`src/rtl/mips_muldiv_unit.sv`:
```
// mips_muldiv_unit: iterative HI/LO multiply/divide unit with MTHI/MTLO writes.
// Signed ops work on operand magnitudes, and the signs are corrected at the end.
// Multiply is shift-add and divide is restoring. Each uses one operand bit per cycle.
// Optional macro MIPS_MULDIV_FAST_MULT_EN: MULT/MULTU use a single combinational
// multiplier and skip the RUN state. Divide is unchanged.
module mips_muldiv_unit #(
    parameter int DATA_WIDTH = 32,
    parameter int CNT_WIDTH  = $clog2(DATA_WIDTH) + 1
) (
    input  logic                  clk,
    input  logic                  rst,
    input  logic                  start,
    input  logic [2:0]            op,
    input  logic [DATA_WIDTH-1:0] operand_a,
    input  logic [DATA_WIDTH-1:0] operand_b,
    input  logic                  flush,
    output logic                  busy,
    output logic                  done,
    output logic                  div_by_zero,
    output logic [DATA_WIDTH-1:0] hi,
    output logic [DATA_WIDTH-1:0] lo
);
    localparam int W = DATA_WIDTH;

    typedef enum logic [1:0] {S_IDLE, S_RUN, S_FIX} state_t;

    state_t               state_q, state_d;
    logic [CNT_WIDTH-1:0] cnt_q, cnt_d;
    logic [W-1:0]         hi_q, hi_d, lo_q, lo_d;
    logic                 done_q, done_d, dbz_q, dbz_d;
    logic                 is_div_q, is_div_d, neg_q, neg_d, rneg_q, rneg_d;
    logic [W-1:0]         opa_q, opa_d, opb_q, opb_d;
    logic [2*W-1:0]       work_q, work_d;

    logic                 sgn_op, sa, sb;
    logic [W-1:0]         mag_a, mag_b;
    logic [W:0]           mul_sum, div_shl, div_diff;
    logic [2*W-1:0]       prod_mag, prod_res;

    // Two's-complement negate when n is set (single and double width).
    function automatic logic [W-1:0] cneg(input logic [W-1:0] v, input logic n);
        return n ? (~v + W'(1)) : v;
    endfunction

    function automatic logic [2*W-1:0] cneg2(input logic [2*W-1:0] v, input logic n);
        return n ? (~v + (2*W)'(1)) : v;
    endfunction

    assign busy        = (state_q != S_IDLE);
    assign done        = done_q;
    assign div_by_zero = dbz_q;
    assign hi          = hi_q;
    assign lo          = lo_q;

    // Next-state logic: issue, per-cycle multiply/divide step, final sign fix and write.
    always_comb begin
        state_d  = state_q;
        cnt_d    = cnt_q;
        hi_d     = hi_q;
        lo_d     = lo_q;
        done_d   = 1'b0;
        dbz_d    = dbz_q;
        is_div_d = is_div_q;
        neg_d    = neg_q;
        rneg_d   = rneg_q;
        opa_d    = opa_q;
        opb_d    = opb_q;
        work_d   = work_q;
        sgn_op   = 1'b0;
        sa       = 1'b0;
        sb       = 1'b0;
        mag_a    = operand_a;
        mag_b    = operand_b;

        // Multiply: the upper half accumulates the multiplicand when the multiplier LSB is set.
        mul_sum  = {1'b0, work_q[2*W-1:W]} + (work_q[0] ? {1'b0, opa_q} : {(W+1){1'b0}});
        // Divide: shift the next dividend bit into the partial remainder, then trial-subtract.
        div_shl  = {work_q[2*W-1:W], work_q[W-1]};
        div_diff = div_shl - {1'b0, opb_q};

`ifdef MIPS_MULDIV_FAST_MULT_EN
        prod_mag = is_div_q ? work_q : ({{W{1'b0}}, opa_q} * {{W{1'b0}}, opb_q});
`else
        prod_mag = work_q;
`endif
        prod_res = cneg2(prod_mag, neg_q);

        case (state_q)
            S_IDLE: begin
                if (start && !flush) begin
                    if (!op[2]) begin
                        // MULT and DIV are the signed ops (op[0]=0).
                        sgn_op   = ~op[0];
                        sa       = sgn_op & operand_a[W-1];
                        sb       = sgn_op & operand_b[W-1];
                        mag_a    = cneg(operand_a, sa);
                        mag_b    = cneg(operand_b, sb);
                        is_div_d = op[1];
                        neg_d    = sa ^ sb;
                        rneg_d   = sa;
                        opa_d    = mag_a;
                        opb_d    = mag_b;
                        work_d   = {{W{1'b0}}, (op[1] ? mag_a : mag_b)};
                        cnt_d    = '0;
                        dbz_d    = 1'b0;
                        state_d  = S_RUN;
`ifdef MIPS_MULDIV_FAST_MULT_EN
                        if (!op[1]) state_d = S_FIX;
`endif
                    end else if (op[1:0] == 2'b00) begin
                        hi_d   = operand_a;
                        done_d = 1'b1;
                        dbz_d  = 1'b0;
                    end else if (op[1:0] == 2'b01) begin
                        lo_d   = operand_a;
                        done_d = 1'b1;
                        dbz_d  = 1'b0;
                    end
                end
            end
            S_RUN: begin
                if (flush) begin
                    state_d = S_IDLE;
                end else begin
                    if (is_div_q)
                        work_d = div_diff[W] ? {div_shl[W-1:0], work_q[W-2:0], 1'b0}
                                             : {div_diff[W-1:0], work_q[W-2:0], 1'b1};
                    else
                        work_d = {mul_sum, work_q[W-1:1]};
                    cnt_d = cnt_q + CNT_WIDTH'(1);
                    if (cnt_q == CNT_WIDTH'(W - 1)) state_d = S_FIX;
                end
            end
            S_FIX: begin
                if (flush) begin
                    state_d = S_IDLE;
                end else begin
                    if (!is_div_q) begin
                        hi_d = prod_res[2*W-1:W];
                        lo_d = prod_res[W-1:0];
                    end else if (opb_q == '0) begin
                        // Divide by zero: LO all ones, HI is the original dividend.
                        lo_d  = '1;
                        hi_d  = cneg(opa_q, rneg_q);
                        dbz_d = 1'b1;
                    end else begin
                        lo_d = cneg(work_q[W-1:0], neg_q);
                        hi_d = cneg(work_q[2*W-1:W], rneg_q);
                    end
                    done_d  = 1'b1;
                    state_d = S_IDLE;
                end
            end
            default: state_d = S_IDLE;
        endcase
    end

    // Control and architectural state: async reset to idle and zeroed outputs.
    always_ff @(posedge clk or posedge rst) begin
        if (rst) begin
            state_q <= S_IDLE;
            cnt_q   <= '0;
            hi_q    <= '0;
            lo_q    <= '0;
            done_q  <= 1'b0;
            dbz_q   <= 1'b0;
        end else begin
            state_q <= state_d;
            cnt_q   <= cnt_d;
            hi_q    <= hi_d;
            lo_q    <= lo_d;
            done_q  <= done_d;
            dbz_q   <= dbz_d;
        end
    end

    // Datapath working registers: only read in RUN/FIX, so they need no reset.
    always_ff @(posedge clk) begin
        is_div_q <= is_div_d;
        neg_q    <= neg_d;
        rneg_q   <= rneg_d;
        opa_q    <= opa_d;
        opb_q    <= opb_d;
        work_q   <= work_d;
    end
endmodule

```
`config.mk`:
```
export PLATFORM = asap7
export DESIGN_NAME = mips_muldiv_unit
export DESIGN_NICKNAME = d
export VERILOG_FILES = /design/src/rtl/mips_muldiv_unit.sv
export SDC_FILE = /design/constraint.sdc
export NUM_CORES = 1
export LEC_CHECK = 0
export ABC_AREA = 0
export BUFFER_PORTS_ARGS = -buffer_cell BUFx2_ASAP7_75t_R
export CELL_PAD_IN_SITES_DETAIL_PLACEMENT = 1
export CELL_PAD_IN_SITES_GLOBAL_PLACEMENT = 2
export CORE_AREA = 0.5 0.5 27.4 27.6
export CORNER = TC
export DETAILED_ROUTE_END_ITERATION = 8
export DIE_AREA = 0 0 27.9 28.1
export GPL_TIMING_DRIVEN = 0
export PLACE_DENSITY_LB_ADDON = 0.1
export SLEW_MARGIN = 0
export SYNTH_ARGS = -nofsm -noshare
export SYNTH_HDL_FRONTEND = slang
export SYNTH_SLANG_ARGS = --single-unit
```
`constraint.sdc`:
```
# times in ps, capacitances in fF
create_clock -name clk -period 1048 [get_ports clk]
set_clock_uncertainty 20 [all_clocks]
set_input_delay 52.4 -clock clk [delete_from_list [all_inputs] [get_ports clk]]
set_output_delay 52.4 -clock clk [all_outputs]
set_load 1 [all_outputs]
```
==> impl.org, run 1 <==
** Place
- DP Worst Slack :: between 300 and 400 ps
- Detailed placement ended at an HPWL of just under 10 mm.
- Port buffering added about 140 buffers.
- Placed Cells :: about 3100
- Routability congestion estimate from global placement :: roughly 0.63
- Area post-placement :: ~340 um^2

** Worst setup path
- Critical path peak fanout :: 10
- STA classifies the critical path startpoint as a flop.
- Data arrival time of the critical path :: 756 ps
- For the worst setup path, the data required time is around 1100 ps.
- Nature of the critical path endpoint :: flop
- Worst setup path class :: reg -> reg
- Endpoint of the most critical register-to-register path :: prod_mag[57]
- Reg-to-reg slack, setup :: ~350 ps
- RR Startpoint :: prod_mag[0]
- R2R depth :: 16

** Run
- Across the run, the number of max-cap violations was 0.

** GRT
- In the global route stage, overall resource usage came out at 0.174.
- The number of global-route vias before repair is 24100.
- Pin count of the biggest net entering global routing :: 32
- After global routing the overflow that remains totals 0.
- Wire length of the first global-routing pass :: about 16 mm

** Floorplan
- Die extent in x :: roughly 28 um
- Floorplan row count :: 100
- After floorplanning, the core was sized to cover just over 700 um^2.
- Effective utilization at floorplan :: 0.435
- From bottom edge to top edge, the die measures between 20 and 30 um.
- # IOs :: roughly 140
- The floorplan step defined a die boundary enclosing slightly below 800 um^2.

** Timing
- At the pin with the least slew margin, the transition time is ~120 ps.
- Setup repair after global routing missed its margin :: no
- Slew margin rel. :: 0.637
- Clock period minus final worst setup slack :: 695 ps
- Setup violations remaining at the end of the flow were counted as 0.
- The total count of hold-check failures in the final report was 0.
- The number of max-slew violations in the final report is 0.
- Dividing the final minimum period by the clock period gives 0.663.
- Setup slack closes at about 350 ps.
- Based on the critical path, the design can be clocked at up to 1440 MHz.
- In the final timing run, aggregate negative setup slack is 0 ps.

** Cells and area
- Net total in the final layout :: roughly 3000
- Most frequent cells in the layout :: 385 x BUFx2, 286 x AO21x1, 237 x XNOR2x2, 189 x AND2x2, 178 x INVx1
- Leading cell type in the layout, fill and taps excluded :: BUFx2
- Measured on the finished design, the core utilization comes to 0.475.
- Fraction of layout instances using a drive strength above 1 :: 0.463
- Antenna cells :: 0
- Non-filler instance count after layout :: about 3200
- Area growth, synth to finish :: 9.27%
- Fillers :: approximately 5000
- Cell area after layout :: approximately 340 um^2

** Synthesis
- Count of cell types in the netlist :: 44
- In the synthesized netlist the dominant register cell turns out to be DFFHQNx1.
- Counting every instance in the synthesized netlist gives ~2600.
- Netlist area before placement :: roughly 320 um^2
- Total of flip-flops plus latches after synthesis :: 205
- For this run, the number of Yosys warnings is 1.
- Mean instance size in the synthesized netlist :: 0.120 um^2
- Share of the yosys chip area belonging to registers :: 0.210
- For this run, asynchronously set or reset flops after synthesis account for 0.361.

** Drt
- Wire segments on M3 add up to 5.61 mm in the final route.
- The routed design has around 12 mm of wire.
- Using the TritonRoute via totals, the vias-per-cell ratio works out to just under 9.
- Length of routed wiring on M2 :: 4.51 mm
- The first routing iteration left 660 violations.
- WL M4 :: ~1.3 mm
- Post-detailed-route count of antenna-violating nets :: 0
- Number of remaining DRC errors :: 0
- Number of iterations in the first detailed-routing pass :: 4
- Mean routed wirelength per cell :: 3.71 um
- Detailed routing inserted a total of around 28000 vias.

** CTS
- Clock tree from TritonCTS :: done
- Buffers inserted to repair hold after CTS numbered 32.
- Clock buffer depth :: 3
- Inserted Clock Buffers :: 15
- The cell sitting at the root of the clock tree is a BUFx8.
- Sink Count :: just over 200
- Once the clock tree was built, the resizer swapped 0 gates to a different size.
- Clock transition at the registers of the reported paths :: ~20 ps
- Buffer count from post-CTS setup fixing :: 0
- Count of H-tree levels built during CTS :: 1
- For the worst-skew pair, the clock arrives at the later sink with an insertion delay of slightly below 90 ps.

** Power and ir drop
- For this design the ratio of total power to cell area is ~5700 nW/um^2.
- Leakage :: about 0.28 uW
- The worst-case IR drop observed on VDD is approximately 0.0027 V.

** Worst hold path
- The worst hold path passes through 3 cells.
- In this run the most critical hold path is launched from operand_a[16].
- Class of the worst hold path :: in -> reg
- Worst-case hold path end point :: opa_q[16]

** Status
- Result of the run :: finished clean
## synthesized netlist by cell type (all sizes together), types with 10 or more instances
library cell,n,share of area
INV,181,0.025
XNOR2,241,0.12
AO21,286,0.079
OAI21,45,0.017
OAI22,10,0.0046
AND2,189,0.052
AND3,100,0.028
AND4,54,0.017
NOR2,133,0.037
AO22,14,0.0058
OA31,11,0.0076
AO221,32,0.015
NAND2,162,0.045
AND5,26,0.0096
OA21,173,0.056
XOR2,68,0.035
DFFHQN,131,0.12
OA22,35,0.016
AO222,10,0.0056
DFFASRHQN,74,0.089
AO32,38,0.014
OR2,44,0.012
OR3,104,0.029
OR4,25,0.0081
OA211,113,0.042
MAJ,28,0.012
BUF,220,0.051
AOI21,44,0.016
## power breakdown
group	leakage [uW]	internal (uW)	switching, uW
sequential	0.0424	334	64.7
combinational	0.232	680	696
clock	0.00863	106	94.7
total	0.283	1120	855
## flip-flops by register name, indices dropped and copies added (netlist names)
| name | cells |
|---|---|
| prod_mag | 64 |
| opa_q | 32 |
| opb_q | 32 |
| div_by_zero | 1 |
| rneg_q | 1 |
| state_q | 2 |
| done | 1 |
| cnt_q | 6 |
| neg_q | 1 |
| hi | 32 |
| lo | 32 |
| is_div_q | 1 |
## layer usage
metal	vias up	global-route usage	share of wire
M2	15800	0.426	0.38
M1	9680	-	-
M5	4	0.0307	0.028
M7	-	0	0
M6	0	0	0.00051
M4	166	0.0375	0.11
M3	1971	0.351	0.48
## kinds of logic (layout without fill, tap and decap cells)
logic type               count (synthesis)  count (layout)  share of synthesized area
flip-flops                             205             205                      0.210
adder cells (fa/ha/maj)                 30              30                     0.0130
buffers and inverters                  401             597                     0.0763
AO/OA/AOI/OAI                          843             843                      0.299
other                                    1              74                   0.000139
AND/OR/NAND/NOR                        848             848                      0.243
XOR/XNOR                               309             309                      0.157
## worst max-delay path by stage
stage	start	end	slack, ps	cells after the start
detailed placement	prod_mag[0]	prod_mag[57]	364	16
finish	prod_mag[0]	prod_mag[57]	353	16
CTS	prod_mag[0]	prod_mag[57]	359	16
floorplan	prod_mag[0]	prod_mag[57]	455	16
global route	prod_mag[0]	prod_mag[57]	342	16
global placement	prod_mag[0]	prod_mag[57]	364	16
## critical path, cell delays in order (launching register included)
cell and delay, ps:
DFFHQNx1 50, BUFx2 33, BUFx2 45, BUFx2 47
BUFx2 50, BUFx2 55, OR2x2 35, FAx1 29
OA211x2 45, OR4x1 39, AO31x2 30, AND4x1 26
OA211x2 38, OA21x2 31, OR4x1 38, OA211x2 37
OA22x2 26
## cell type report
| type | instances | area [um^2] | area share |
|---|---|---|---|
| multi-input combinational | 2030 | 225 | 0.653 |
| sequential | 205 | 66.3 | 0.192 |
| tap | 251 | 7.32 | 0.0213 |
| timing repair buffer | 172 | 13.0 | 0.0379 |
| tie | 74 | 3.24 | 0.00940 |
| buffer | 220 | 16.1 | 0.0468 |
| clock buffer | 19 | 5.16 | 0.0150 |
| inverter | 181 | 7.96 | 0.0231 |
| clock inverter | 5 | 0.496 | 0.00144 |
## metrics by stage
step,hold slack (ps),power [uW]
6_report,0.959,1980
5_1_grt,0.218,2030
4_1_cts,0.242,1960
3_5_place_dp,37.6,1750
3_3_place_gp,35.9,1740
2_1_floorplan,34.8,1520
(Power assumes the default switching activity.)
==> run 2: changes to the inputs <==
--- a/config.mk
+++ b/config.mk
@@ -9,10 +9,10 @@
 export BUFFER_PORTS_ARGS = -buffer_cell BUFx2_ASAP7_75t_R
 export CELL_PAD_IN_SITES_DETAIL_PLACEMENT = 1
 export CELL_PAD_IN_SITES_GLOBAL_PLACEMENT = 2
-export CORE_AREA = 0.5 0.5 27.4 27.6
+export CORE_AREA = 0.5 0.5 28.4 28.6
 export CORNER = TC
 export DETAILED_ROUTE_END_ITERATION = 8
-export DIE_AREA = 0 0 27.9 28.1
+export DIE_AREA = 0 0 28.9 29.1
 export GPL_TIMING_DRIVEN = 0
 export PLACE_DENSITY_LB_ADDON = 0.1
 export SLEW_MARGIN = 0
==> constraint.sdc (replaced) <==
# times in ps, capacitances in fF
create_clock -name clk -period 680 [get_ports clk]
set_clock_uncertainty 20 [all_clocks]
set_input_delay 34 -clock clk [delete_from_list [all_inputs] [get_ports clk]]
set_output_delay 34 -clock clk [all_outputs]
set_load 1 [all_outputs]
==> impl.org, run 2 (synthesis gave the netlist of run 1 again) <==
** Timing
- The time the final worst path needs with I/O delays and setup was 660 ps (-35.1 ps).
- Setup violations, final :: 0 (unchanged)
- Final WS setup :: 19.9 ps (-333 ps)
- The setup total negative slack was 0 ps (unchanged).
- Setup repair after global routing left no endpoint under its margin.
- Pins Over Slew Limit :: 0 (unchanged)
- Period utilisation layout :: 0.971 (+0.307)
- The total count of hold-check failures in the final report was 0 (unchanged).
- The highest achievable clock rate was 1510 MHz (+5.3%).
- The slew at the pin closest to its max-slew limit was 111 ps (-4.72 ps).
- The normalized max-slew margin is 0.652 (+0.0147).

** Worst setup path
- Critical path required time :: 738 ps (-371 ps)
- Ordered cell list for the critical path :: BUFx2 > BUFx2 > BUFx2 > BUFx3 > OR2x2 > FAx1 > OA211x2 > OR4x1 > AO31x2 > AND4x1 > OA211x2 > OA21x2 > OR4x1 > OA211x2 > OA22x2
- The worst setup path is captured at a flop.
- The longest individual stage delay on the worst path is 65 ps (+10 ps).
- Max stage delay cell, worst path :: BUFx2
- The data arrival at the endpoint of the critical path is 718 ps (-38 ps).
- Worst setup path class :: reg -> reg
- Critical path peak fanout :: 19 (+9)
- The worst setup path is launched from a flop.

** Place
- The count of buffers inserted at the top-level ports was 135 (unchanged).
- The post-placement worst setup slack is -9.65 ps (-373 ps).
- Placed Cells :: 3105 (+0.23%)
- The routability-driven placement congestion ratio was 0.623 (-0.54%).
- Half-perimeter wire length of the detailed placement result :: 9.93 mm (+2.1%)

** Drt
- The routed wire length is 12.3 mm (+5.3%).
- WL M4 :: 1.32 mm (+4.7%)
- Post-DR vias/cell :: 8.74 (-0.24%)
- The iteration count of the initial detailed-routing pass came to 4 (unchanged).
- The detailed-route via count was 28600 (+3.6%).
- Number of remaining DRC errors :: 0 (unchanged)
- Length of routed wiring on M2 :: 4.80 mm (+6.6%)
- The wire length per cell after detailed routing came to 3.76 um (+1.4%).
- Post-detailed-route count of antenna-violating nets :: 0 (unchanged)
- Highest metal layer used by the detailed router :: M5
- Detailed-routed wire length on M3 :: 6.00 mm (+6.9%)
- The detailed router's first-iteration violation count was 765 (+16%).

** Floorplan
- The vertical die dimension was 29.1 um (+3.6%).
- The effective utilization at floorplan came to 0.407 (-0.0274).
- The total number of placement rows came to 103 (+3.0%).
- # IOs :: 138 (unchanged)
- Floorplan core area :: 773 um^2 (+6.7%)
- The die width is 28.9 um (+3.6%).
- The overall die area came to 841 um^2 (+7.3%).

** GRT
- Via count of the first global-routing pass :: 24700 (+2.6%)
- The total global routing track utilization came to 0.170 (-0.00384).
- The global-route wire length before repair was 16.9 mm (+4.7%).
- The overall overflow remaining after global route came to 0 (unchanged).
- The largest net degree at the start of global routing is 32 (unchanged).

** Power and ir drop
- Leakage :: 0.291 uW (+2.9%)
- The power per unit of standard cell area was 8710 nW/um^2 (+52%).
- Highest ir drop seen on vdd :: 0.00275 V (+3.7%)

** Cells and area
- The layout cell share with drive strength beyond 1 is 0.483 (+0.0203).
- The post-layout instance count excluding filler cells was 3278 (+3.8%).
- Leading cell type in the layout, fill and taps excluded :: BUFx2
- Post-layout utilization of the core :: 0.457 (-0.0184)
- The number of nets in the finished design is 3084 (+3.8%).
- Antenna cells :: 0 (unchanged)
- The flip-flop count of the largest register after layout came to 64 (unchanged).
- Area growth, synth to finish :: 12.1%
- Most frequent cells in the layout :: 497 x BUFx2, 286 x AO21x1, 237 x XNOR2x2, 189 x AND2x2, 178 x INVx1
- Fillers :: 5329 (+5.3%)

** CTS
- CTS placed an instance of BUFx8 at the clock tree root.
- Sink Count :: 205 (unchanged)
- The number of levels the H-tree was split into came to 1 (unchanged).
- The deepest clock path buffer count is 3 (unchanged).
- Clock tree from TritonCTS :: done
- Worst-skew pair later-pin latency :: 91 ps (+4 ps)
- Clock transition at the registers of the reported paths :: 16 ps (-4 ps)
- The total CTS buffers was 15 (unchanged).

** Worst hold path
- Class of the worst hold path :: in -> async

** Status
- The run finished with clean final reports.

** Run
- The max capacitance violation total came to 0 (unchanged).
run 2: cell count changes in the layout (fill, tap and decap cells not counted), moves of 2 or more:
cell    change
BUFx2     +112
INVx5       -2
INVx4       +2
BUFx10      -2
run 2: per-layer routing:
layer | vias to the layer above | track usage
M1 | 9906 | -
M2 | 16500 | 0.413
M3 | 2122 | 0.350
M4 | 150 | 0.0380
M5 | 0 | 0.0216
M6 | 0 | 0
M7 | - | 0
run 2: worst paths after layout:
path | from | end | slack [ps] | cells past startpoint
setup / recovery | prod_mag[0] | prod_mag[57] | 20 | 15
hold / removal | rst | lo[10] | 4 | 6
setup reg to reg | prod_mag[0] | prod_mag[57] | 20 | 15
hold reg to reg | cnt_q[5] | cnt_q[5] | 36 | 1
max in group asynchronous | rst | lo[0] | 583 | 6
min in group clk | operand_a[2] | hi[2] | 6 | 4
run 2: what timing repair did:
action	4_1_cts	5_1_grt
hold buffers	148	0
gates resized for setup	1	0
setup buffers	0	0
endpoints found under the hold margin	183	0
setup endpoints to repair	3	0
run 2: area by class of cell:
class	instances	area [um^2]	share of cell area
plain buffers	219	16.1	0.0454
clock buffers	21	5.50	0.0156
clock inverters	5	0.714	0.00202
inverters	181	7.96	0.0225
multi-input cells	2030	225	0.636
flip-flops and latches	205	66.3	0.188
well taps	258	7.52	0.0213
tie cells	74	3.24	0.00916
repair buffers	285	21.3	0.0602
run 2: report_power, final:
| group | switching (uW) | leakage [uW] | internal [uW] | total (uW) |
|---|---|---|---|---|
| clock network | 150 | 0.00910 | 174 | 323 |
| registers | 100 | 0.0424 | 515 | 616 |
| logic | 1080 | 0.239 | 1060 | 2140 |
| total | 1330 | 0.291 | 1740 | 3080 |
run 2: per-stage QoR:
| step | hold WS, ps | area (um^2) | total power, uW |
|---|---|---|---|
| after floorplan | 22.2 | 318 | 2340 |
| after detailed placement | 37.2 | 336 | 2710 |
| final | 3.81 | 353 | 3080 |
| after global routing | 0.0787 | 353 | 3150 |
| after global placement | 35.9 | 336 | 2690 |
| after CTS | 0.0206 | 353 | 3040 |
run 2: worst max-delay path: cells and delay by family (launching register included):
kind / cells / cell delay (ps)
buf+inv: 4 / 196
compound gates: 6 / 205
flops: 1 / 50
simple gates: 4 / 136
fa+ha+maj: 1 / 29
